### config.mk
export PLATFORM = asap7
export DESIGN_NAME = gfx256_pixel_writer_flat
export DESIGN_NICKNAME = d
export VERILOG_FILES = /design/src/rtl/gfx256_pkg.sv /design/src/rtl/gfx256_pixel_writer_if.sv /design/src/rtl/gfx256_lane_packer.sv /design/src/rtl/gfx256_pixel_writer.sv /design/src/flat_wrapper.sv
export SDC_FILE = /design/constraint.sdc
export NUM_CORES = 1
export LEC_CHECK = 0
export ABC_CLOCK_PERIOD_IN_PS = 1850
export BUFFER_PORTS_ARGS = -buffer_cell BUFx2_ASAP7_75t_R
export CORE_UTILIZATION = 48
export CORNER = TC
export DETAILED_ROUTE_END_ITERATION = 10
export PLACE_DENSITY = 0.69
export RECOVER_POWER = 100
export SYNTH_ARGS = -nofsm -noshare
export SYNTH_HDL_FRONTEND = slang
export SYNTH_SLANG_ARGS = --single-unit
### constraint.sdc
# times in ps, capacitances in fF
create_clock -name clk_i -period 1850 [get_ports clk_i]
set_input_delay 185 -clock clk_i [delete_from_list [all_inputs] [get_ports clk_i]]
set_output_delay 185 -clock clk_i [all_outputs]
set_load 0.5 [all_outputs]
### src/rtl/gfx256_pkg.sv
// Shared types and helpers for the gfx256 render pipeline.
// Pixel writer FSM states, colour-depth encodings, bytes-per-pixel helper.
package gfx256_pkg;

  typedef enum logic [2:0] {
    PW_IDLE,
    PW_CALC,
    PW_COLOR_WR,
    PW_DEPTH_CALC,
    PW_DEPTH_WR,
    PW_DONE
  } pixel_writer_state_e;

  localparam logic [1:0] CD_8BPP  = 2'b00;
  localparam logic [1:0] CD_16BPP = 2'b01;
  localparam logic [1:0] CD_32BPP = 2'b10;
  localparam logic [1:0] CD_30BPP = 2'b11;

  function automatic logic [2:0] fnBytesPerPixel(
    input logic [1:0] color_depth
  );
    logic [2:0] bpp;
    bpp = 3'd4;
    unique case (1'b1)
      color_depth == CD_8BPP:  bpp = 3'd1;
      color_depth == CD_16BPP: bpp = 3'd2;
      default:                 bpp = 3'd4;
    endcase
    return bpp;
  endfunction

endpackage

### src/rtl/gfx256_pixel_writer_if.sv
// Render write bus between the pixel writer and the wishbone
// writer arbiter: request/ack handshake plus arbiter busy.
interface gfx256_pixel_writer_if;
  logic [31:5]  render_addr;
  logic [31:0]  render_sel;
  logic [255:0] render_dat;
  logic         render_write;
  logic         render_ack;
  logic         wbm_busy;

  modport master (
    output render_addr, render_sel, render_dat, render_write,
    input  render_ack, wbm_busy
  );

  modport slave (
    input  render_addr, render_sel, render_dat, render_write,
    output render_ack, wbm_busy
  );
endinterface

### src/rtl/gfx256_lane_packer.sv
// Places a 1/2/4-byte value at a byte lane of the 256-bit bus
// and builds the matching byte-select mask.
module gfx256_lane_packer (
  input  logic [4:0]   lane_i,
  input  logic [2:0]   nbytes_i,
  input  logic [31:0]  value_i,
  output logic [31:0]  sel_o,
  output logic [255:0] dat_o
);

  logic [31:0] mask;

  always_comb begin
    mask = 32'h0000_00FF;
    unique case (1'b1)
      nbytes_i[2]: mask = 32'hFFFF_FFFF;
      nbytes_i[1]: mask = 32'h0000_FFFF;
      default:     mask = 32'h0000_00FF;
    endcase
    sel_o = ((32'd1 << nbytes_i) - 32'd1) << lane_i;
    dat_o = {224'd0, value_i & mask} << {lane_i, 3'b000};
  end

endmodule

### src/rtl/gfx256_pixel_writer.sv
// Final render stage: writes one pixel's colour (and optional z)
// to the 256-bit memory bus, then acks the blender.
module gfx256_pixel_writer
  import gfx256_pkg::*;
#(
  parameter int point_width = 16
) (
  input  logic                          clk_i,
  input  logic                          rst_i,
  input  logic [31:5]                   target_base_i,
  input  logic [31:5]                   zbuffer_base_i,
  input  logic [point_width-1:0]        target_size_x_i,
  input  logic [1:0]                    color_depth_i,
  input  logic                          zbuffer_enable_i,
  input  logic [point_width-1:0]        pixel_x_i,
  input  logic [point_width-1:0]        pixel_y_i,
  input  logic signed [point_width-1:0] pixel_z_i,
  input  logic [31:0]                   pixel_color_i,
  input  logic                          write_i,
  output logic                          ack_o,
  gfx256_pixel_writer_if.master         bus
);

  localparam int PW2 = 2 * point_width;

  pixel_writer_state_e state;

  logic [point_width-1:0] x_q, y_q;
  logic [15:0]            z_q;
  logic [31:0]            color_q;
  logic [1:0]             cd_q;
  logic                   zen_q;
  logic [PW2-1:0]         prod_q, prod_c, prod_s;

  logic [31:5]  addr_q;
  logic [31:0]  sel_q;
  logic [255:0] dat_q;
  logic         wr_q;

  logic         is_depth;
  logic [2:0]   bpp;
  logic [31:0]  idx, offset, val;
  logic [31:5]  base, addr_c;
  logic [31:0]  sel_c;
  logic [255:0] dat_c;

  assign prod_c = {{point_width{1'b0}}, y_q}
                * {{point_width{1'b0}}, target_size_x_i};

  // CALC issues the colour request on the edge that also
  // registers prod, so it uses the product directly.
  assign prod_s = (state == PW_CALC) ? prod_c : prod_q;
  assign is_depth = (state == PW_DEPTH_CALC)
                 || (state == PW_DEPTH_WR);

  assign idx    = 32'(prod_s) + 32'(x_q);
  assign bpp    = is_depth ? 3'd2 : fnBytesPerPixel(cd_q);
  assign offset = idx << bpp[2:1];
  assign base   = is_depth ? zbuffer_base_i : target_base_i;
  assign addr_c = base + offset[31:5];
  assign val    = is_depth ? {16'd0, z_q} : color_q;

  gfx256_lane_packer u_packer (
    .lane_i   (offset[4:0]),
    .nbytes_i (bpp),
    .value_i  (val),
    .sel_o    (sel_c),
    .dat_o    (dat_c)
  );

  assign bus.render_addr  = addr_q;
  assign bus.render_sel   = sel_q;
  assign bus.render_dat   = dat_q;
  assign bus.render_write = wr_q;

  always_ff @(posedge clk_i) begin
    if (rst_i) begin
      state  <= PW_IDLE;
      ack_o  <= 1'b0;
      wr_q   <= 1'b0;
      addr_q <= '0;
      sel_q  <= 32'hFFFF_FFFF;
      dat_q  <= '0;
    end else begin
      ack_o <= 1'b0;
      unique case (state)
        PW_IDLE: begin
          if (write_i) begin
            x_q     <= pixel_x_i;
            y_q     <= pixel_y_i;
            z_q     <= pixel_z_i[15:0];
            color_q <= pixel_color_i;
            cd_q    <= color_depth_i;
            zen_q   <= zbuffer_enable_i;
            state   <= PW_CALC;
          end
        end
        PW_CALC, PW_DEPTH_CALC: begin
          if (state == PW_CALC) prod_q <= prod_c;
          state <= (state == PW_CALC) ? PW_COLOR_WR : PW_DEPTH_WR;
          if (!bus.wbm_busy) begin
            wr_q   <= 1'b1;
            addr_q <= addr_c;
            sel_q  <= sel_c;
            dat_q  <= dat_c;
          end
        end
        PW_COLOR_WR, PW_DEPTH_WR: begin
          if (!wr_q) begin
            if (!bus.wbm_busy) begin
              wr_q   <= 1'b1;
              addr_q <= addr_c;
              sel_q  <= sel_c;
              dat_q  <= dat_c;
            end
          end else if (bus.render_ack) begin
            wr_q <= 1'b0;
            if (state == PW_COLOR_WR && zen_q) begin
              state <= PW_DEPTH_CALC;
            end else begin
              state <= PW_DONE;
              ack_o <= 1'b1;
            end
          end
        end
        PW_DONE: state <= PW_IDLE;
        default: state <= PW_IDLE;
      endcase
    end
  end

endmodule

### src/flat_wrapper.sv
// flat-port wrapper written by rule: the top's interface ports become plain ports
module gfx256_pixel_writer_flat import gfx256_pkg::*;
#(
  parameter int point_width = 16
)
  (clk_i, rst_i, target_base_i, zbuffer_base_i, target_size_x_i, color_depth_i, zbuffer_enable_i, pixel_x_i, pixel_y_i, pixel_z_i, pixel_color_i, write_i, ack_o, bus_render_addr, bus_render_sel, bus_render_dat, bus_render_write, bus_render_ack, bus_wbm_busy);
  gfx256_pixel_writer_if bus_i ();
  input  logic clk_i;
  input  logic rst_i;
  input  logic [31:5] target_base_i;
  input  logic [31:5] zbuffer_base_i;
  input  logic [point_width-1:0] target_size_x_i;
  input  logic [1:0] color_depth_i;
  input  logic zbuffer_enable_i;
  input  logic [point_width-1:0] pixel_x_i;
  input  logic [point_width-1:0] pixel_y_i;
  input  logic signed [point_width-1:0] pixel_z_i;
  input  logic [31:0] pixel_color_i;
  input  logic write_i;
  output logic ack_o;
  output wire logic [$bits(bus_i.render_addr)-1:0] bus_render_addr;
  output wire logic [$bits(bus_i.render_sel)-1:0] bus_render_sel;
  output wire logic [$bits(bus_i.render_dat)-1:0] bus_render_dat;
  output wire logic [$bits(bus_i.render_write)-1:0] bus_render_write;
  input wire logic [$bits(bus_i.render_ack)-1:0] bus_render_ack;
  input wire logic [$bits(bus_i.wbm_busy)-1:0] bus_wbm_busy;
  assign bus_render_addr = bus_i.render_addr;
  assign bus_render_sel = bus_i.render_sel;
  assign bus_render_dat = bus_i.render_dat;
  assign bus_render_write = bus_i.render_write;
  assign bus_i.render_ack = bus_render_ack;
  assign bus_i.wbm_busy = bus_wbm_busy;
  gfx256_pixel_writer #(.point_width(point_width)) u_core (.clk_i(clk_i), .rst_i(rst_i), .target_base_i(target_base_i), .zbuffer_base_i(zbuffer_base_i), .target_size_x_i(target_size_x_i), .color_depth_i(color_depth_i), .zbuffer_enable_i(zbuffer_enable_i), .pixel_x_i(pixel_x_i), .pixel_y_i(pixel_y_i), .pixel_z_i(pixel_z_i), .pixel_color_i(pixel_color_i), .write_i(write_i), .ack_o(ack_o), .bus(bus_i));
endmodule
### asap7_excerpts/config.mk
# From asap7/config.mk (excerpt)
# A value set with ?= is a default, which the design's own settings replace.
export DONT_USE_CELLS          = *x1p*_ASAP7* *xp*_ASAP7*
export DONT_USE_CELLS          += SDF* ICG*
export MIN_ROUTING_LAYER       ?= M2
export MIN_CLK_ROUTING_LAYER   ?= M4
export MAX_ROUTING_LAYER       ?= M7
### asap7_excerpts/tech.lef
# From asap7/lef/asap7_tech_1x_201209.lef (excerpt)
LAYER M1
  TYPE ROUTING ;
  DIRECTION VERTICAL ;
  PITCH 0.036 ;
  WIDTH 0.018 ;
END M1
LAYER M2
  TYPE ROUTING ;
  DIRECTION HORIZONTAL ;
  WIDTH 0.018 ;
  PITCH 0.045 0.036 ;
END M2
LAYER M3
  TYPE ROUTING ;
  DIRECTION VERTICAL ;
  PITCH 0.036 ;
  WIDTH 0.018 ;
END M3
LAYER M4
  TYPE ROUTING ;
  DIRECTION HORIZONTAL ;
  PITCH 0.048 ;
  WIDTH 0.024 ;
END M4
LAYER M5
  TYPE ROUTING ;
  DIRECTION VERTICAL ;
  PITCH 0.048 ;
  WIDTH 0.024 ;
END M5
LAYER M6
  TYPE ROUTING ;
  DIRECTION HORIZONTAL ;
  PITCH 0.064 ;
  WIDTH 0.032 ;
END M6
LAYER M7
  TYPE ROUTING ;
  DIRECTION VERTICAL ;
  PITCH 0.064 ;
  WIDTH 0.032 ;
  TYPE ROUTING ;
  DIRECTION VERTICAL ;
END M7
# From asap7/lef/asap7sc7p5t_28_R_1x_220121a.lef (excerpt)
SITE asap7sc7p5t
  CLASS CORE ;
  SIZE 0.054 BY 0.270 ;
END asap7sc7p5t
### asap7_excerpts/setRC.tcl
# From asap7/setRC.tcl (excerpt)
# Resistance in kohm and capacitance in fF, per um of wire. Final timing uses extracted values instead.
set_layer_rc -layer M2 -resistance 4.62311E-02 -capacitance 1.84542E-01
set_layer_rc -layer M3 -resistance 3.63251E-02 -capacitance 1.53955E-01
set_layer_rc -layer M4 -resistance 2.03083E-02 -capacitance 1.89434E-01
set_layer_rc -layer M5 -resistance 1.93005E-02 -capacitance 1.71593E-01
set_layer_rc -layer M6 -resistance 1.18619E-02 -capacitance 1.76146E-01
set_layer_rc -layer M7 -resistance 1.25311E-02 -capacitance 1.47030E-01
set_wire_rc -signal -resistance 3.23151E-02 -capacitance 1.73323E-01
set_wire_rc -clock -resistance 5.13971E-02 -capacitance 1.44549E-01
### asap7_excerpts/cells.lib
/* Parts of the Liberty data used for synthesis and timing (excerpt, values as in the source).
   Cells: for some kinds of gate, the type with the most instances after synthesis of run 1. It also
   covers part of the worst setup path after synthesis of run 1. Some of that path's arcs have their
   delay table, in full. Where several tables fit an arc's edges, the slowest sets its delay; tables
   that set no delay on this path are left out. Further tables are examples, with their first few
   index points only. All files have the units and conditions of the first. Everything else is left
   out. */
/* asap7/lib/NLDM/asap7sc7p5t_AO_RVT_TT_nldm_211120.lib.gz */
library (asap7sc7p5t_AO_RVT_TT_nldm_211120) {
  delay_model : table_lookup;
  capacitive_load_unit (1,ff);
  leakage_power_unit : "1pW";
  time_unit : "1ps";
  voltage_unit : "1V";
  nom_temperature : 25;
  nom_voltage : 0.7;
  operating_conditions (PVT_0P7V_25C) {
    process : 1;
    temperature : 25;
    voltage : 0.7;
  }
  lu_table_template (delay_template_7x7_x1) {
    variable_1 : input_net_transition;
    variable_2 : total_output_net_capacitance;
  }
  cell (AOI221x1_ASAP7_75t_R) {
    area : 0.20412;
    pin (Y) {
      direction : output;
      function : "(!A1 * !B1 * !C) + (!A1 * !B2 * !C) + (!A2 * !B1 * !C) + (!A2 * !B2 * !C)";
      timing () {
        related_pin : "B2";
        timing_sense : negative_unate;
        timing_type : combinational;
        when : "(A1 * !A2 * B1 * !C)";
        cell_rise (delay_template_7x7_x1) {
          index_1 ("5, 10, 20, 40, 80, 160, 320");
          index_2 ("0.72, 1.44, 2.88, 5.76, 11.52, 23.04, 46.08");
          values ( \
            "13.506, 17.7106, 26.064, 42.7138, 75.9678, 142.487, 275.414", \
            "14.8802, 19.101, 27.4676, 44.1081, 77.3775, 143.839, 276.81", \
            "17.4617, 21.7238, 30.0734, 46.7096, 80.0583, 146.479, 279.432", \
            "21.3203, 26.3189, 35.1858, 51.9759, 85.2842, 151.643, 284.655", \
            "26.5633, 32.9107, 43.6517, 62.1808, 95.6275, 162.12, 294.866", \
            "33.2562, 41.3997, 55.1912, 77.9245, 115.556, 182.893, 315.375", \
            "41.4684, 52.3513, 70.6792, 100.269, 146.35, 223.13, 357.449" \
          );
        }
      }
    }
    pin (A1) {
      direction : input;
      capacitance : 0.882277;
      rise_capacitance : 0.86557;
      fall_capacitance : 0.882277;
    }
    pin (A2) {
      direction : input;
      capacitance : 0.835462;
      rise_capacitance : 0.826787;
      fall_capacitance : 0.835462;
    }
    pin (B1) {
      direction : input;
      capacitance : 0.88196;
      rise_capacitance : 0.869518;
      fall_capacitance : 0.88196;
    }
    pin (B2) {
      direction : input;
      capacitance : 0.841105;
      rise_capacitance : 0.8349;
      fall_capacitance : 0.841105;
    }
    pin (C) {
      direction : input;
      capacitance : 0.869254;
      rise_capacitance : 0.869254;
      fall_capacitance : 0.868518;
    }
  }
}
/* asap7/lib/NLDM/asap7sc7p5t_INVBUF_RVT_TT_nldm_220122.lib.gz */
library (asap7sc7p5t_INVBUF_RVT_TT_nldm_211120) {
  cell (BUFx2_ASAP7_75t_R) {
    area : 0.0729;
    leakage_power () {
      value : 136.426;
    }
    pin (Y) {
      direction : output;
      function : "A";
    }
    pin (A) {
      direction : input;
      capacitance : 0.534279;
      rise_capacitance : 0.534279;
      fall_capacitance : 0.53423;
    }
  }
  cell (INVx1_ASAP7_75t_R) {
    area : 0.04374;
    leakage_power () {
      value : 51.1588;
    }
    pin (Y) {
      direction : output;
      function : "!A";
    }
    pin (A) {
      direction : input;
      capacitance : 0.619928;
      rise_capacitance : 0.619928;
      fall_capacitance : 0.619647;
    }
  }
}
/* asap7/lib/NLDM/asap7sc7p5t_OA_RVT_TT_nldm_211120.lib.gz */
library (asap7sc7p5t_OA_RVT_TT_nldm_211120) {
  lu_table_template (delay_template_7x7_x1) {
    variable_1 : input_net_transition;
    variable_2 : total_output_net_capacitance;
  }
  cell (OA211x2_ASAP7_75t_R) {
    area : 0.11664;
    pin (Y) {
      direction : output;
      function : "(A1 * B * C) + (A2 * B * C)";
      timing () {
        related_pin : "A2";
        timing_sense : positive_unate;
        timing_type : combinational;
        cell_fall (delay_template_7x7_x1) {
          index_1 ("5, 10, 20, 40, 80, 160, 320");
          index_2 ("1.44, 2.88, 5.76, 11.52, 23.04, 46.08, 92.16");
          values ( \
            "31.5578, 35.5282, 41.8861, 52.5695, 72.0952, 109.872, 184.95", \
            "32.887, 36.8456, 43.1907, 53.945, 73.4635, 111.245, 186.321", \
            "35.7935, 39.7477, 46.1009, 56.8596, 76.3913, 114.163, 189.254", \
            "42.454, 46.3592, 52.7151, 63.1819, 82.8913, 120.75, 195.743", \
            "53.2941, 57.3994, 63.9327, 74.7721, 94.315, 132.015, 206.982", \
            "68.507, 72.948, 79.8174, 90.9587, 110.754, 148.618, 223.711", \
            "90.3945, 95.163, 102.684, 114.278, 134.36, 172.45, 247.637" \
          );
        }
      }
    }
    pin (A1) {
      direction : input;
      capacitance : 0.488092;
      rise_capacitance : 0.483123;
      fall_capacitance : 0.488092;
    }
    pin (A2) {
      direction : input;
      capacitance : 0.516908;
      rise_capacitance : 0.516651;
      fall_capacitance : 0.516908;
    }
    pin (B) {
      direction : input;
      capacitance : 0.393812;
      rise_capacitance : 0.393812;
      fall_capacitance : 0.387549;
    }
    pin (C) {
      direction : input;
      capacitance : 0.404454;
      rise_capacitance : 0.404454;
      fall_capacitance : 0.395856;
    }
  }
  cell (OAI22x1_ASAP7_75t_R) {
    area : 0.1458;
    leakage_power () {
      value : 175.944;
    }
    pin (Y) {
      direction : output;
      function : "(!A1 * !A2) + (!B1 * !B2)";
    }
    pin (A1) {
      direction : input;
      capacitance : 1.07027;
      rise_capacitance : 1.05422;
      fall_capacitance : 1.07027;
    }
    pin (A2) {
      direction : input;
      capacitance : 1.2082;
      rise_capacitance : 1.2082;
      fall_capacitance : 1.20629;
    }
    pin (B1) {
      direction : input;
      capacitance : 0.978748;
      rise_capacitance : 0.977069;
      fall_capacitance : 0.978748;
    }
    pin (B2) {
      direction : input;
      capacitance : 1.12179;
      rise_capacitance : 1.12179;
      fall_capacitance : 1.1063;
    }
  }
}
/* asap7/lib/NLDM/asap7sc7p5t_SEQ_RVT_TT_nldm_220123.lib */
library (asap7sc7p5t_SEQ_RVT_TT_nldm_220123) {
  power_lut_template (passive_power_template_7x1) {
    variable_1 : input_transition_time;
  }
  cell (DFFHQNx1_ASAP7_75t_R) {
    area : 0.2916;
    leakage_power () {
      value : 229.737;
    }
    pin (QN) {
      direction : output;
      function : "IQN";
    }
    pin (CLK) {
      direction : input;
      capacitance : 0.474736;
      rise_capacitance : 0.474467;
      fall_capacitance : 0.474736;
      internal_power () {
        when : "(!D * !QN)";
        fall_power (passive_power_template_7x1) {
          index_1 ("5, 10, 20");
          values ( \
            "0.573837, 0.570405, 0.564506" \
          );
        }
      }
    }
    pin (D) {
      direction : input;
      capacitance : 0.558822;
      rise_capacitance : 0.558822;
      fall_capacitance : 0.555706;
    }
    ff (IQN,IQNN) {
      clocked_on : "CLK";
      next_state : "!D";
    }
  }
}
/* asap7/lib/NLDM/asap7sc7p5t_SIMPLE_RVT_TT_nldm_211120.lib.gz */
library (asap7sc7p5t_SIMPLE_RVT_TT_nldm_211120) {
  power_lut_template (power_template_7x7_x1) {
    variable_1 : input_transition_time;
    variable_2 : total_output_net_capacitance;
  }
  cell (AND2x2_ASAP7_75t_R) {
    area : 0.08748;
    leakage_power () {
      value : 149.786;
    }
    pin (Y) {
      direction : output;
      function : "(A * B)";
      internal_power () {
        related_pin : "B";
        rise_power (power_template_7x7_x1) {
          index_1 ("5, 10, 20");
          index_2 ("1.44, 2.88");
          values ( \
            "0.175097, 0.183024", \
            "0.171715, 0.179555", \
            "0.165623, 0.170173" \
          );
        }
      }
    }
    pin (A) {
      direction : input;
      capacitance : 0.483326;
      rise_capacitance : 0.483326;
      fall_capacitance : 0.470103;
    }
    pin (B) {
      direction : input;
      capacitance : 0.526322;
      rise_capacitance : 0.526025;
      fall_capacitance : 0.526322;
    }
  }
}
# Word-level counts from Yosys, hierarchy flattened
# Index checks and enable logic that the tools add are counted.
[totals] in_bits=158 elab_cells=76 out_inout_bits=317 reg_bits=435
[op_classes] add_sub_neg=3 shift=4 bitwise_logic=5 muxes=27 n_eq_ne=10 reduce_logical=13 multipliers=1
[op_table] op="$mux W256" n=2
[op_table] op="$pmux W256 S2" n=1
[op_table] op="$shl A32 B8 Y256" n=1
[op_table] op="$mux W32" n=4
[op_table] op="$pmux W32 S2" n=2
[op_table] op="$mux W27" n=3
[op_table] op="$pmux W27 S2" n=1
[op_table] op="$add A32 B16 Y32" n=1
[op_table] op="$and A32 B32 Y32" n=1
[op_table] op="$mul A16 B16 Y32" n=1
[op_table] op="$shl A1 B3 Y32 const A" n=1
[op_table] op="$shl A32 B2 Y32" n=1
[op_table] op="$shl A32 B5 Y32" n=1
[op_table] op="$sub A32 B1 Y32 const B" n=1
[op_table] op="$add A27 B27 Y27" n=1
[op_table] op="$mux W3" n=6
[op_table] op="$pmux W3 S3" n=1
[op_table] op="$ne A2 B2 Y1 const B" n=4
[op_table] op="$eq A3 B2 Y1 const B" n=2
[op_table] op="$pmux W3 S2" n=1
[op_table] op="$reduce_and A2 Y1" n=3
[op_table] op="$reduce_and A3 Y1" n=2
[op_table] op="$mux W1" n=5
[op_table] op="$not A1 Y1" n=4
[op_table] op="other kinds (12)" n=13

# Longest topological paths before layout
# Gate-level depths: netlist of run 1.
[logic_depth] ltp_word=9 mapped_depth=42 mapped_depth_nobuf=39

# Modules after synthesis
# From an unflattened synthesis of run 1, not the netlist that was laid out.
[hier_totals] cells_unflattened=4300 hier_area_um2=496.536
[modules_own_cells] mod="gfx256_pixel_writer" cells_each=3711 instances=1 area_each_um2=439.674
[modules_own_cells] mod="gfx256_lane_packer" cells_each=589 instances=1 area_each_um2=56.862

# Worst setup path before layout of run 1
# Ideal clock, no wire load.
[synth_path] path_kind="input port to flip-flop" start="in target_size_x_i[1]" end="reg u_core.addr_q (netlist bit u_core.bus.render_addr[27])" path_slack_ps=439.3 n_path_buf=2 required_ps=1843.2 t_arrival_ps=1403.9 stages=37 cell_sequence="BUFx2 -> BUFx2 -> AND2x2 -> FAx1 -> XOR2x2 -> AND3x1 -> FAx1 -> XNOR2x2 -> FAx1 -> OR2x2 -> OA21x2 -> INVx1 -> FAx1 -> AND2x2 -> AOI21x1 -> FAx1 -> INVx1 -> FAx1 -> AOI22x1 -> OA21x2 -> FAx1 -> FAx1 -> INVx1 -> MAJx2 -> MAJx2 -> FAx1 -> INVx1 -> AO221x1 -> AOI221x1 -> OA31x2 -> OA31x2 -> AOI22x1 -> AO211x2 -> AO21x1 -> NAND2x1 -> XNOR2x2 -> OA211x2"
[synth_between] elab_chain_len=8
[synth_rtl] element="start, declared" line="flat_wrapper.sv:12" text="input logic [point_width-1:0] target_size_x_i;"
[synth_rtl] element="$mul A16 B16 Y32 (*)" line="gfx256_pixel_writer.sv:48" text="* {{point_width{1'b0}}, target_size_x_i};"
[synth_rtl] element="$mux W32 (*)" line="gfx256_pixel_writer.sv:52" text="assign prod_s = (state == PW_CALC) ? prod_c : prod_q;"
[synth_rtl] element="via u_core.prod_s[7]" line="gfx256_pixel_writer.sv:33" text="logic [PW2-1:0] prod_q, prod_c, prod_s;"
[synth_rtl] element="$add A32 B16 Y32 (*)" line="gfx256_pixel_writer.sv:56" text="assign idx = 32'(prod_s) + 32'(x_q);"
[synth_rtl] element="$shl A32 B2 Y32 (*)" line="gfx256_pixel_writer.sv:58" text="assign offset = idx << bpp[2:1];"
[synth_rtl] element="$add A27 B27 Y27 (*)" line="gfx256_pixel_writer.sv:60" text="assign addr_c = base + offset[31:5];"
[synth_rtl] element="$mux W27 (*)" line="gfx256_pixel_writer.sv:101, gfx256_pixel_writer.sv:110"
[synth_rtl] element="$mux W27" line="gfx256_pixel_writer.sv:109" text="if (!wr_q) begin"
[synth_rtl] element="$pmux W27 S2 (*)" line="gfx256_pixel_writer.sv:86" text="unique case (state)"
[synth_rtl] element="end signal, assigned" line="gfx256_pixel_writer.sv:103" text="addr_q <= addr_c;"
[synth_rtl] element="end signal, assigned" line="gfx256_pixel_writer.sv:112" text="addr_q <= addr_c;"
[synth_rtl] element="end, declared" line="gfx256_pixel_writer.sv:35" text="logic [31:5] addr_q;"
# Mark *: on every way through the listed nets, which the timed path passes. The rest lies on a longest branch. The select of a mux whose other input is x is not followed.
# A chain may end at the register's enable or synchronous reset.

# Final worst setup path of run 1
[layout_path] start="reg u_core.y_q[0]" end="reg u_core.addr_q (netlist bit u_core.bus.render_addr[27])"
[layout_between] elab_chain_len=8
[layout_rtl] element="start, declared" line="gfx256_pixel_writer.sv:28" text="logic [point_width-1:0] x_q, y_q;"
[layout_rtl] element="start signal, assigned" line="gfx256_pixel_writer.sv:90" text="y_q <= pixel_y_i;"
[layout_rtl] element="$mul A16 B16 Y32 (*)" line="gfx256_pixel_writer.sv:48"
[layout_rtl] element="$mux W32 (*)" line="gfx256_pixel_writer.sv:52"
[layout_rtl] element="via u_core.prod_s[7]" line="gfx256_pixel_writer.sv:33"
[layout_rtl] element="$add A32 B16 Y32 (*)" line="gfx256_pixel_writer.sv:56"
[layout_rtl] element="$shl A32 B2 Y32 (*)" line="gfx256_pixel_writer.sv:58"
[layout_rtl] element="$add A27 B27 Y27 (*)" line="gfx256_pixel_writer.sv:60"
[layout_rtl] element="$mux W27 (*)" line="gfx256_pixel_writer.sv:101, gfx256_pixel_writer.sv:110"
[layout_rtl] element="$mux W27" line="gfx256_pixel_writer.sv:109"
[layout_rtl] element="$pmux W27 S2 (*)" line="gfx256_pixel_writer.sv:86"
# Marked as above.

# Use of the excerpt's cells after synthesis of run 1
[synth_cells_by_type] cell="INVx1" n=726 total_area_um2=31.755
[synth_cells_by_type] cell="AND2x2" n=622 total_area_um2=54.413
[synth_cells_by_type] cell="DFFHQNx1" n=435 total_area_um2=126.846
[synth_cells_by_type] cell="OAI22x1" n=261 total_area_um2=38.054
[synth_cells_by_type] cell="BUFx2" n=243 total_area_um2=17.715
[synth_cells_by_type] cell="OA211x2" n=55 total_area_um2=6.415
[synth_cells_by_type] cell="AOI221x1" n=7 total_area_um2=1.429
[synth_cells_by_type] cell="types not in the excerpt (35)" n=1359 total_area_um2=170.367
[synth_cells_by_type] cell="total" n=3708 total_area_um2=446.994

# Slew, load and delay along the worst setup path after synthesis of run 1
# Ideal clock, no wire load.
[synth_path_start] path_kind="input port to flip-flop" input_arrival_ps=185.0
[synth_path_arcs] cell="BUFx2" arc="A to Y" edge_in_out="rise to rise" input_transition_ps=0.0 load_cap_fF=5.37 cell_delay_ps=23.9
[synth_path_arcs] cell="BUFx2" arc="A to Y" edge_in_out="rise to rise" input_transition_ps=27.2 load_cap_fF=5.26 cell_delay_ps=32.5
[synth_path_arcs] cell="AND2x2" arc="B to Y" edge_in_out="rise to rise" input_transition_ps=27.0 load_cap_fF=2.00 cell_delay_ps=27.3
[synth_path_arcs] cell="FAx1" arc="B to SN" edge_in_out="rise to fall" input_transition_ps=14.5 load_cap_fF=2.03 cell_delay_ps=64.4
[synth_path_arcs] cell="XOR2x2" arc="A to Y" edge_in_out="fall to rise" input_transition_ps=48.2 load_cap_fF=1.69 cell_delay_ps=44.4
[synth_path_arcs] cell="AND3x1" arc="C to Y" edge_in_out="rise to rise" input_transition_ps=14.7 load_cap_fF=2.96 cell_delay_ps=35.6
[synth_path_arcs] cell="FAx1" arc="B to SN" edge_in_out="rise to rise" input_transition_ps=31.5 load_cap_fF=1.59 cell_delay_ps=56.9
[synth_path_arcs] cell="XNOR2x2" arc="A to Y" edge_in_out="rise to fall" input_transition_ps=57.6 load_cap_fF=1.83 cell_delay_ps=47.0
[synth_path_arcs] cell="FAx1" arc="A to SN" edge_in_out="fall to rise" input_transition_ps=13.7 load_cap_fF=2.02 cell_delay_ps=60.5
[synth_path_arcs] cell="OR2x2" arc="B to Y" edge_in_out="rise to rise" input_transition_ps=68.0 load_cap_fF=0.57 cell_delay_ps=31.7
[synth_path_arcs] cell="OA21x2" arc="B to Y" edge_in_out="rise to rise" input_transition_ps=9.6 load_cap_fF=4.91 cell_delay_ps=31.0
[synth_path_arcs] cell="INVx1" arc="A to Y" edge_in_out="rise to fall" input_transition_ps=26.8 load_cap_fF=2.37 cell_delay_ps=18.5
[synth_path_arcs] cell="[14 not listed]"
[synth_path_arcs] cell="FAx1" arc="CI to CON" edge_in_out="fall to rise" input_transition_ps=12.5 load_cap_fF=2.60 cell_delay_ps=35.8
[synth_path_arcs] cell="INVx1" arc="A to Y" edge_in_out="rise to fall" input_transition_ps=64.4 load_cap_fF=0.48 cell_delay_ps=13.9
[synth_path_arcs] cell="AO221x1" arc="C to Y" edge_in_out="fall to fall" input_transition_ps=16.3 load_cap_fF=0.84 cell_delay_ps=32.7
[synth_path_arcs] cell="AOI221x1" arc="B2 to Y" edge_in_out="fall to rise" input_transition_ps=13.6 load_cap_fF=1.91 cell_delay_ps=22.8
[synth_path_arcs] cell="OA31x2" arc="A2 to Y" edge_in_out="rise to rise" input_transition_ps=38.5 load_cap_fF=2.23 cell_delay_ps=38.3
[synth_path_arcs] cell="OA31x2" arc="A1 to Y" edge_in_out="rise to rise" input_transition_ps=17.0 load_cap_fF=1.78 cell_delay_ps=32.2
[synth_path_arcs] cell="AOI22x1" arc="A2 to Y" edge_in_out="rise to fall" input_transition_ps=15.0 load_cap_fF=2.26 cell_delay_ps=15.8
[synth_path_arcs] cell="AO211x2" arc="B to Y" edge_in_out="fall to fall" input_transition_ps=24.0 load_cap_fF=1.02 cell_delay_ps=27.3
[synth_path_arcs] cell="AO21x1" arc="A1 to Y" edge_in_out="fall to fall" input_transition_ps=9.4 load_cap_fF=3.16 cell_delay_ps=30.3
[synth_path_arcs] cell="NAND2x1" arc="A to Y" edge_in_out="fall to rise" input_transition_ps=25.5 load_cap_fF=1.51 cell_delay_ps=20.8
[synth_path_arcs] cell="XNOR2x2" arc="B to Y" edge_in_out="rise to fall" input_transition_ps=23.3 load_cap_fF=0.52 cell_delay_ps=36.5
[synth_path_arcs] cell="OA211x2" arc="A2 to Y" edge_in_out="fall to fall" input_transition_ps=8.9 load_cap_fF=0.56 cell_delay_ps=30.2
[synth_capture] t_arrival_ps=1403.9 required_ps=1843.2 path_slack_ps=439.3

==> qor.csv, run 1 <==
stage,metric,value,unit
detailed_routing,initial drt markers,830,
synthesis,Netlist cell types,42,
detailed_routing,ANT nets after route,0,
floorplan,IO Pins,475,
setup_path,CP bufs+invs,7,
synthesis,Mapped Nets,4067,
floorplan,Initial Util,48.5,%
setup_path,startpoint class of the critical path,register,
setup_path,Worst setup EP type,register,
detailed_routing,TritonRoute pass-1 iters,4,
layout,Antenna Cells,0,
layout,Finished Cell Area,485,um2
placement,Placer Congestion,0.608,
floorplan,Die H,32.5,um
setup_path,Critical Path RT,1941,ps
sta,fmax,0.697,GHz
clock_network,H-tree levels,1,
synthesis,Mapped Area,447,um2
detailed_routing,DRC violations left,0,
clock_network,hold_buf cts,0,
synthesis,Seq cells post-synth,435,
placement,DP Wirelength,8390,um
clock_network,CTS sink count,435,
sta,clock skew,13.5,ps
clock_network,Clock Latency Late Sink,104,ps
layout,fin util,52.7,%
setup_path,Reg-to-Reg End,u_core.bus.render_addr[27]$_SDFFE_PP0P_,
clock_network,PostCTS Resize Cnt,0,
sta,RSZ-0062 raised after global routing,no,
synthesis,syn avg cell area,0.121,um2
sta,max-slew violation count,135,
layout,"commonest non-fill, non-tap cell in the layout",INVx1,
sta,crit path time final,1434,ps
clock_network,Root Driver,BUFx8,
placement,placed insts,4235,
global_route,pin count of the biggest net entering global routing,141,
sta,"Setup violations, final",0,
setup_path,WS Path Type,register to register,
setup_path,Setup crit end,u_core.bus.render_addr[27]$_SDFFE_PP0P_,
setup_path,critical register-to-register path startpoint,u_core.y_q[0]$_DFFE_PP_,
placement,placed instance area,474,um2
setup_path,R2R depth,36,
synthesis,sequential-to-total area share from yosys stat,28.4,%
layout,fin cells,4279,
sta,fin crit share,77.5,%
layout,Nets,4341,
detailed_routing,Avg WL per Cell,2.54,um
setup_path,Slowest cell on crit path,FAx1,
setup_path,Crit. Startpoint,u_core.y_q[0]$_DFFE_PP_,
clock_network,Post-CTS Setup Inserts,0,
placement,number of port buffers,474,
run_status,failing checks,slew limit,
setup_path,crit-path max cell delay,88,ps
global_route,Total GRT Usage,12.0,%
detailed_routing,WL M2,4330,um
global_route,global route total overflow,0,
flow_run,Maximum Capacitance Violations,0,
detailed_routing,Vias,31600,
synthesis,Syn. warnings,1,
floorplan,core area,921,um2
sta,worst slew pin tran,360,ps
setup_path,Worst path depth,36,
floorplan,Rows,112,
layout,share of layout cells above drive strength 1,40.4,%
detailed_routing,M4 wire length,1120,um
synthesis,ys flop type,DFFHQNx1,
synthesis,Mapped Cells,3708,
global_route,first-pass GRT wire length,16400,um
clock_network,CTS tree,done,
global_route,vias in the first global route,28300,
clock_network,"CTS clk-pin slew, worst paths",19,ps
detailed_routing,M3 WL,4920,um
setup_path,crit path max fanout,20,
synthesis,"FFs w/ async S/R, synth",0,%
detailed_routing,final WL,10900,um
detailed_routing,Vias/cell,7.38,
setup_path,Critical Path AT,1525,ps
layout,"commonest cells after routing, fill and taps aside","INVx1 (726), AND2x2 (622), BUFx2 (481)",
floorplan,die width,32.5,um
layout,area growth from synthesis to layout,8.53,%
setup_path,most frequent cell on the critical path,FAx1,
setup_path,crit-path leading delay family,adder cells,
worst_hold_path,Hold Crit Class,register to register,
clock_network,CTS Buf Count,25,
sta,relative slew slack,-12.5,%
run_status,status,finished with violations,
clock_network,Max Root-Sink Buffers,3,
setup_path,R2R Setup Slk,416,ps
sta,final hold violations,0,
floorplan,Die Footprint,1060,um2
sta,final setup TNS,0,ps
==> cells by family after synthesis <==
kind of cell,synth area share [%]
compound gates,21.6
flops,28.4
buf+inv,11.1
fa+ha+maj,10.7
simple gates,21.7
xor+xnor,6.50
==> sequential cells by signal, indices dropped and copies added, names as in the netlist <==
register	flops
u_core.ack_o	1
u_core.bus.render_addr	27
u_core.bus.render_dat	256
u_core.bus.render_sel	32
u_core.bus.render_write	1
u_core.cd_q	2
u_core.color_q	32
u_core.prod_q	32
u_core.state	3
u_core.x_q	16
u_core.y_q	16
u_core.z_q	16
u_core.zen_q	1
==> cell usage after synthesis (51+ instances only) <==
| cell type | n | area, um2 |
|---|---|---|
| INVx1 | 726 | 31.8 |
| AND2x2 | 622 | 54.4 |
| DFFHQNx1 | 435 | 127 |
| OAI22x1 | 261 | 38.1 |
| BUFx2 | 243 | 17.7 |
| FAx1 | 201 | 41.0 |
| AO21x1 | 199 | 17.4 |
| NOR2x1 | 138 | 12.1 |
| NAND2x1 | 119 | 10.4 |
| XNOR2x2 | 115 | 18.4 |
| OR3x1 | 80 | 7.00 |
| OA21x2 | 75 | 7.65 |
| XOR2x2 | 64 | 10.3 |
| AOI21x1 | 58 | 6.77 |
| OA211x2 | 55 | 6.42 |
| OR2x2 | 55 | 4.81 |
| MAJx2 | 51 | 6.69 |
==> per-layer routing <==
metal | global-route usage [%] | share of wire, % | vias up
M1 | - | - | 11800
M2 | 30.4 | 40 | 17600
M3 | 22.7 | 45 | 1908
M4 | 2.90 | 10 | 319
M5 | 3.06 | 4.4 | 2
M6 | 0 | 0.14 | 0
M7 | 0 | 0 | -
==> worst min-delay path by stage <==
stage / start / to / slack (ps) / cells past startpoint
floorplan: u_core.prod_q[10]$_DFFE_PP_ / u_core.prod_q[10]$_DFFE_PP_ / 51 / 1
global placement: u_core.prod_q[10]$_DFFE_PP_ / u_core.prod_q[10]$_DFFE_PP_ / 52 / 1
detailed placement: u_core.prod_q[10]$_DFFE_PP_ / u_core.prod_q[10]$_DFFE_PP_ / 54 / 1
CTS: u_core.prod_q[10]$_DFFE_PP_ / u_core.prod_q[10]$_DFFE_PP_ / 54 / 1
global route: u_core.prod_q[10]$_DFFE_PP_ / u_core.prod_q[10]$_DFFE_PP_ / 55 / 1
finish: u_core.prod_q[10]$_DFFE_PP_ / u_core.prod_q[10]$_DFFE_PP_ / 53 / 1
==> worst reg2reg max path, delay by kind of cell (launching register included) <==
family | cells | stage delay (ps)
XOR/XNOR | 2 | 83
AND/OR/NAND/NOR | 4 | 140
flip-flops | 1 | 82
adder cells (fa/ha/maj) | 12 | 594
buffers and inverters | 7 | 210
AO/OA/AOI/OAI | 11 | 315
==> stage by stage <==
step                worst slack [ps]  hold slack [ps]
finish                           416             52.8
global route                     349             55.0
CTS                              421             53.6
detailed placement               344             53.7
global placement                 366             52.2
floorplan                        439             50.9
==> area by class of cell <==
type	instances	area, um2
sequential	435	127
timing repair buffer	492	36.7
multi-input combinational	2302	270
inverter	726	31.8
clock buffer	36	9.36
clock inverter	7	1.82
fill	4917	436
tap	281	8.19
Power of run 1 is left out: the tool's default activity adds up to more than one toggle a clock period on the data nets, which glitch-free logic cannot reach.
==> run 2: changes to the inputs <==
Settings changed: ABC_CLOCK_PERIOD_IN_PS 1850 to 1230, PLACE_DENSITY 0.69 to 0.72.
Clock period 1850 ps to 1230 ps, I/O delays scaled along.
==> run 2 against run 1 <==
Net effect:
- the flow still finishes with violations (slew limit)
- first-iteration DRC count grew 14%
- setup slack lost 410 ps
- flip-flop and latch count is the same
- utilization grew 2.4 points
- clock skew shrank 0.65 ps
- critical path depth is the same
- wire length grew 1.1%
- count of clock-buffer cells in the layout grew 1
- cell area grew 4.6%
- via count grew 3.4%
- non-clock buffer count grew 238
==> qor.csv, run 2 (synthesis results as in run 1) <==
stage,metric,value,unit,change
setup_path,Critical Path RT,1323,ps,was 1941 ps
run_status,failing checks,slew limit,,unchanged
placement,number of port buffers,474,,unchanged
floorplan,Die Footprint,1060,um2,unchanged
layout,"commonest non-fill, non-tap cell in the layout",INVx1,,unchanged
detailed_routing,M3 WL,5020,um,was 4920 um
detailed_routing,top sig layer,M5,,was M6
sta,final hold violations,0,,unchanged
layout,Antenna Cells,0,,unchanged
detailed_routing,ANT nets after route,0,,unchanged
setup_path,Worst setup EP type,register,,unchanged
setup_path,crit-path max cell delay,72,ps,was 88 ps
layout,Finished Cell Area,507,um2,was 485 um2
flow_run,Maximum Capacitance Violations,0,,unchanged
placement,Placer Congestion,0.595,,was 0.608
global_route,Total GRT Usage,12.2,%,was 12.0%
setup_path,Slowest cell on crit path,FAx1,,unchanged
clock_network,hold_buf cts,0,,unchanged
sta,crit path time final,1229,ps,was 1434 ps
worst_hold_path,Hold Crit Class,input pin to register,,was register to register
detailed_routing,initial drt markers,945,,was 830
layout,number of flip-flops in the largest register,256,,unchanged
layout,share of layout cells above drive strength 1,44.0,%,was 40.4%
global_route,first-pass GRT wire length,16600,um,was 16400 um
floorplan,core area,921,um2,unchanged
layout,fin util,55.1,%,was 52.7%
sta,fmax,0.814,GHz,was 0.697 GHz
placement,placed insts,4451,,was 4235
worst_hold_path,hold path startpoint,pixel_y_i[12],,was u_core.prod_q[10]$_DFFE_PP_
placement,placed instance area,493,um2,was 474 um2
sta,max-slew violation count,138,,was 135
sta,setup slack after layout,1.16,ps,was 416 ps
detailed_routing,DRC violations left,0,,unchanged
sta,relative slew slack,-52.0,%,was -12.5%
sta,worst slew pin tran,486,ps,was 360 ps
detailed_routing,Avg WL per Cell,2.43,um,was 2.54 um
layout,area growth from synthesis to layout,13.5,%,was 8.53%
clock_network,H-tree levels,1,,unchanged
detailed_routing,Vias,32700,,was 31600
layout,"commonest cells after routing, fill and taps aside","INVx1 (719), AND2x2 (616), BUFx2 (482)",,"was INVx1 (726), AND2x2 (622), BUFx2 (481)"
sta,"Setup violations, final",0,,unchanged
sta,clock skew,12.8,ps,was 13.5 ps
setup_path,R2R Setup Slk,1,ps,was 416 ps
setup_path,most frequent cell on the critical path,FAx1,,unchanged
worst_hold_path,WHS Endpoint,u_core.y_q[12]$_DFFE_PP_,,was u_core.prod_q[10]$_DFFE_PP_
placement,pre-CTS setup slack,-87.3,ps,was 344 ps
clock_network,CTS tree,done,,unchanged
global_route,global route total overflow,0,,unchanged
clock_network,Clock Latency Late Sink,105,ps,was 104 ps
detailed_routing,WL M2,4330,um,about the same
layout,Nets,4580,,was 4341
sta,fin crit share,99.9,%,was 77.5%
setup_path,Reg-to-Reg End,u_core.bus.render_addr[27]$_SDFFE_PP0P_,,unchanged
clock_network,"CTS clk-pin slew, worst paths",19,ps,about the same
layout,fin cells,4519,,was 4279
detailed_routing,M4 wire length,1240,um,was 1120 um
setup_path,R2R depth,36,,unchanged
floorplan,die width,32.5,um,unchanged
clock_network,CTS sink count,435,,unchanged
floorplan,Initial Util,48.5,%,unchanged
floorplan,Die H,32.5,um,unchanged
setup_path,WS Path Type,register to register,,unchanged
sta,RSZ-0062 raised after global routing,yes,,was no
global_route,vias in the first global route,29300,,was 28300
run_status,status,finished with violations,,unchanged
clock_network,Root Driver,BUFx8,,unchanged
setup_path,startpoint class of the critical path,register,,unchanged
detailed_routing,TritonRoute pass-1 iters,6,,was 4
clock_network,CTS Buf Count,26,,was 25
floorplan,Rows,112,,unchanged
clock_network,Max Root-Sink Buffers,3,,unchanged
placement,DP Wirelength,8710,um,was 8390 um
setup_path,crit path max fanout,5,,was 20
setup_path,critical register-to-register path startpoint,u_core.y_q[2]$_DFFE_PP_,,was u_core.y_q[0]$_DFFE_PP_
detailed_routing,final WL,11000,um,was 10900 um
setup_path,Critical Path AT,1322,ps,was 1525 ps
global_route,pin count of the biggest net entering global routing,135,,was 141
detailed_routing,Vias/cell,7.23,,was 7.38
worst_hold_path,WHS Path Cells,2,,was 1
floorplan,IO Pins,475,,unchanged
run 2: cell count changes in the layout (fill, tap and decap cells not counted), sizes merged:
cell / delta
INV: +1
BUF: +239
run 2: layout make-up:
| type | instances | area [um2] |
|---|---|---|
| clock buffer | 37 | 9.68 |
| timing repair buffer | 730 | 58.0 |
| sequential | 435 | 127 |
| inverter | 726 | 31.9 |
| clock inverter | 8 | 1.97 |
| multi-input combinational | 2302 | 271 |
| tap | 281 | 8.19 |
| fill | 4908 | 414 |
run 2: timing repair:
action,in CTS,in global routing
endpoints found under the setup margin,10,12
pin swaps,14,36
setup buffers,7,14
gates resized for setup,3,5
run 2: worst max path at each step:
stage                                  startpoint  slack [ps]  cells past startpoint                                      end
final                     u_core.y_q[2]$_DFFE_PP_           1                     36  u_core.bus.render_addr[27]$_SDFFE_PP0P_
after global routing      u_core.y_q[1]$_DFFE_PP_         -50                     39  u_core.bus.render_addr[27]$_SDFFE_PP0P_
after CTS                 u_core.y_q[3]$_DFFE_PP_           1                     40  u_core.bus.render_addr[27]$_SDFFE_PP0P_
after detailed placement       target_size_x_i[3]         -87                     37  u_core.bus.render_addr[27]$_SDFFE_PP0P_
after global placement         target_size_x_i[3]         -77                     37  u_core.bus.render_addr[27]$_SDFFE_PP0P_
after floorplan                target_size_x_i[1]         -75                     37  u_core.bus.render_addr[27]$_SDFFE_PP0P_
run 2: metrics by stage:
step	TNS, ps	hold WS, ps
2_1_floorplan	-701	50.9
3_3_place_gp	-729	52.2
3_5_place_dp	-880	53.0
4_1_cts	0	32.3
5_1_grt	-347	31.9
6_report	0	38.0
run 2: layer usage:
metal	up-vias	GRT usage [%]
M1	12300	-
M2	18100	30.0
M3	1971	23.4
M4	316	3.57
M5	0	2.71
M6	0	0
M7	-	0
run 2: worst max-delay path, delay by kind of cell (launching register included):
family	cells	cell delay (ps)
AOI/OAI and AO/OA	10	316
xor gates and xnor gates	6	215
DFF	1	58
buffers and inverters	6	123
adders and majority gates	10	415
and+or+nand+nor	4	87
Power of run 2 is left out for the same reason.
==> run 3: changes to the inputs <==
--- a/config.mk
+++ b/config.mk
@@ -6,4 +6,5 @@
 export NUM_CORES = 1
 export LEC_CHECK = 0
+export ABC_AREA = 1
 export ABC_CLOCK_PERIOD_IN_PS = 1230
 export BUFFER_PORTS_ARGS = -buffer_cell BUFx2_ASAP7_75t_R
--- a/constraint.sdc
+++ b/constraint.sdc
@@ -3,3 +3,3 @@
 set_input_delay 123 -clock clk_i [delete_from_list [all_inputs] [get_ports clk_i]]
 set_output_delay 123 -clock clk_i [all_outputs]
-set_load 0.5 [all_outputs]
+set_load 10 [all_outputs]
==> run 3 against run 2 <==
Net effect:
- the flow finishes with violations (capacitance limit, slew limit)
- clock skew rose by 0.37 ps
- cell area is 0.25% higher
- register-to-register slack gained 45 ps
- non-clock buffer count down 73
- fmax up 3.8%
- critical path depth stayed put
- utilization down 0.74 points
- hold slack got worse by 0.28 ps
- die area grew 1.4%
- wire length is 6.8% higher
- flip-flop and latch count did not move
==> qor.csv, run 3 <==
stage,metric,value,unit,change
run_status,status,finished with violations,,unchanged
run_status,failing checks,"capacitance limit, slew limit",,was slew limit
clock_network,hold_buf cts,0,,unchanged
layout,sequential cell area,127,um2,about the same
clock_network,Max Root-Sink Buffers,3,,unchanged
layout,number of flip-flops in the largest register,256,,unchanged
synthesis,top post-synthesis cells by area,"DFFHQNx1 (28%), NOR2x1 (9.6%), FAx1 (9.0%)",,"was DFFHQNx1 (28%), AND2x2 (12%), FAx1 (9.2%)"
global_route,vias in the first global route,29900,,was 29300
setup_path,Critical Path RT,1321,ps,was 1323 ps
layout,area growth from synthesis to layout,12.1,%,was 13.5%
setup_path,crit-path max cell delay,115,ps,was 72 ps
floorplan,Die H,32.7,um,was 32.5 um
floorplan,Die Footprint,1070,um2,was 1060 um2
floorplan,die width,32.7,um,was 32.5 um
clock_network,"CTS clk-pin slew, worst paths",18,ps,was 19 ps
sta,clock skew,13.2,ps,was 12.8 ps
placement,Placer Congestion,0.612,,was 0.595
sta,final setup TNS,0,ps,unchanged
detailed_routing,Vias,33900,,was 32700
sta,worst slew pin tran,568,ps,was 486 ps
worst_hold_path,WHS Path Cells,2,,unchanged
setup_path,WS Path Type,register to register,,unchanged
synthesis,"count leader, synth",INVx1,,unchanged
synthesis,ys flop type,DFFHQNx1,,unchanged
detailed_routing,Avg WL per Cell,2.49,um,was 2.43 um
synthesis,Mapped Area,454,um2,was 447 um2
synthesis,Netlist cell types,41,,was 42
sta,fin crit share,96.2,%,was 99.9%
clock_network,CTS sink count,435,,unchanged
layout,Finished Cell Area,509,um2,was 507 um2
worst_hold_path,WHS Endpoint,u_core.y_q[5]$_DFFE_PP_,,was u_core.y_q[12]$_DFFE_PP_
setup_path,Worst setup EP type,register,,unchanged
detailed_routing,TritonRoute pass-1 iters,4,,was 6
layout,"commonest cells after routing, fill and taps aside","INVx1 (848), BUFx2 (504), NOR2x1 (494)",,"was INVx1 (719), AND2x2 (616), BUFx2 (482)"
placement,number of port buffers,474,,unchanged
setup_path,critical register-to-register path startpoint,u_core.y_q[7]$_DFFE_PP_,,was u_core.y_q[2]$_DFFE_PP_
setup_path,Slowest cell on crit path,DFFHQNx1,,was FAx1
setup_path,startpoint class of the critical path,register,,unchanged
clock_network,CTS Buf Count,26,,unchanged
global_route,global route total overflow,0,,unchanged
floorplan,Initial Util,48.5,%,about the same
floorplan,IO Pins,475,,unchanged
sta,max-slew violation count,363,,was 138
layout,Nets,4774,,was 4580
synthesis,"FFs w/ async S/R, synth",0,%,unchanged
worst_hold_path,hold path startpoint,pixel_y_i[5],,was pixel_y_i[12]
clock_network,Root Driver,BUFx8,,unchanged
setup_path,Critical Path AT,1275,ps,was 1322 ps
sta,crit path time final,1184,ps,was 1229 ps
synthesis,Synth area leader,DFFHQNx1,,unchanged
clock_network,H-tree levels,1,,unchanged
synthesis,Syn. warnings,1,,unchanged
global_route,pin count of the biggest net entering global routing,234,,was 135
synthesis,top post-synthesis cells by count,"INVx1 (850), NOR2x1 (496), DFFHQNx1 (435), AND2x2 (375), AO21x1 (226)",,"was INVx1 (726), AND2x2 (622), DFFHQNx1 (435), OAI22x1 (261), BUFx2 (243)"
layout,"commonest non-fill, non-tap cell in the layout",INVx1,,unchanged
detailed_routing,Vias/cell,7.19,,was 7.23
placement,placed instance area,492,um2,was 493 um2
synthesis,Yosys top cell area share,28.0,%,was 28.4%
global_route,Total GRT Usage,12.8,%,was 12.2%
setup_path,Reg-to-Reg End,u_core.bus.render_addr[25]$_SDFFE_PP0P_,,was u_core.bus.render_addr[27]$_SDFFE_PP0P_
layout,share of layout cells above drive strength 1,31.1,%,was 44.0%
sta,final hold violations,0,,unchanged
detailed_routing,DRC violations left,0,,unchanged
floorplan,Rows,113,,was 112
setup_path,crit path max fanout,12,,was 5
synthesis,Seq cells post-synth,435,,unchanged
layout,Antenna Cells,0,,unchanged
global_route,first-pass GRT wire length,17300,um,was 16600 um
synthesis,Mapped Cells,3964,,was 3708
synthesis,Mapped Nets,4323,,was 4067
worst_hold_path,Hold Crit Class,input pin to register,,unchanged
synthesis,syn avg cell area,0.114,um2,was 0.121 um2
detailed_routing,initial drt markers,827,,was 945
clock_network,Clock Latency Late Sink,103,ps,was 105 ps
setup_path,R2R depth,36,,unchanged
detailed_routing,ANT nets after route,0,,unchanged
placement,DP Wirelength,9160,um,was 8710 um
flow_run,Maximum Capacitance Violations,3,,was 0
synthesis,sequential-to-total area share from yosys stat,28.0,%,was 28.4%
detailed_routing,final WL,11700,um,was 11000 um
layout,Multi-input gate area,271,um2,about the same
sta,fmax,0.845,GHz,was 0.814 GHz
clock_network,CTS tree,done,,unchanged
floorplan,core area,936,um2,was 921 um2
sta,"Setup violations, final",0,,unchanged
layout,filler cell count,4962,,was 4908
sta,relative slew slack,-77.4,%,was -52.0%
setup_path,R2R Setup Slk,46,ps,was 1 ps
==> run 3: changes by cell type after synthesis, sizes merged, moves of 70 or more <==
cell / before / now
XNOR2: 117 / 19
NAND2: 119 / 189
INV: 726 / 860
AO32: 6 / 204
XOR2: 64 / 146
AND2: 622 / 375
NOR2: 138 / 503
OAI21: 23 / 105
OAI22: 261 / 2
==> run 3: per-layer routing <==
layer	vias to the layer above	wire (um)	global-route usage [%]
M3	2334	5460	24.8
M1	12800	-	-
M7	-	0	0
M2	18500	4360	31.0
M4	315	1580	4.62
M6	0	0	0
M5	10	336	2.09
==> run 3: final cells by class <==
type / instances / share of cell area (%)
timing repair buffer: 657 / 10.1
tap: 283 / 1.62
clock buffer: 40 / 2.17
inverter: 860 / 7.45
sequential: 435 / 24.9
multi-input combinational: 2435 / 53.3
clock inverter: 8 / 0.441
==> run 3: per-stage QoR <==
stage | instances | hold slack (ps) | utilization (%) | setup WS (ps)
4_1_cts | 4682 | 30.4 | 54.0 | 30.0
2_1_floorplan | 3964 | 48.7 | - | 0.561
3_5_place_dp | 4634 | 51.9 | 52.6 | -53.6
5_1_grt | 4718 | 30.3 | 54.4 | -0.881
3_3_place_gp | 4634 | 51.1 | 52.6 | -40.8
6_report | 4718 | 37.7 | 54.4 | 46.2
==> run 3: kinds of logic (layout without fill, tap and decap cells) <==
| family | count (synthesis) | after routing | synth area share [%] |
|---|---|---|---|
| flops | 435 | 435 | 28.0 |
| compound gates | 836 | 836 | 20.1 |
| xor+xnor | 165 | 165 | 5.86 |
| fa+ha+maj | 205 | 205 | 9.16 |
| simple gates | 1229 | 1229 | 24.6 |
| buf+inv | 1094 | 1565 | 12.3 |
==> run 3: worst max path at each step <==
stage	from	end	slack, ps	depth (start not counted)
floorplan	target_size_x_i[4]	u_core.bus.render_addr[30]$_SDFFE_PP0P_	0.6	39
global placement	target_size_x_i[3]	u_core.bus.render_addr[22]$_SDFFE_PP0P_	-41	39
detailed placement	target_size_x_i[3]	u_core.bus.render_addr[30]$_SDFFE_PP0P_	-54	40
CTS	u_core.y_q[0]$_DFFE_PP_	u_core.bus.render_addr[27]$_SDFFE_PP0P_	30	41
global route	u_core.y_q[1]$_DFFE_PP_	u_core.bus.render_addr[27]$_SDFFE_PP0P_	-0.9	41
finish	u_core.y_q[7]$_DFFE_PP_	u_core.bus.render_addr[25]$_SDFFE_PP0P_	46	36
==> run 3: timing repair <==
| action | 4_1_cts | 5_1_grt |
|---|---|---|
| setup buffers | 0 | 35 |
| gates resized for setup | 0 | 14 |
| setup endpoints to repair | 0 | 12 |
==> run 3: worst max-delay path, delay by kind of cell, from the launching register on <==
family                     cells  cell delay (ps)
AOI/OAI and AO/OA             10              232
DFF                            1              115
and+or+nand+nor                6              122
buffers and inverters          8              165
adders and majority gates      7              352
xor gates and xnor gates       5              181
Power of run 3 is left out for the same reason.
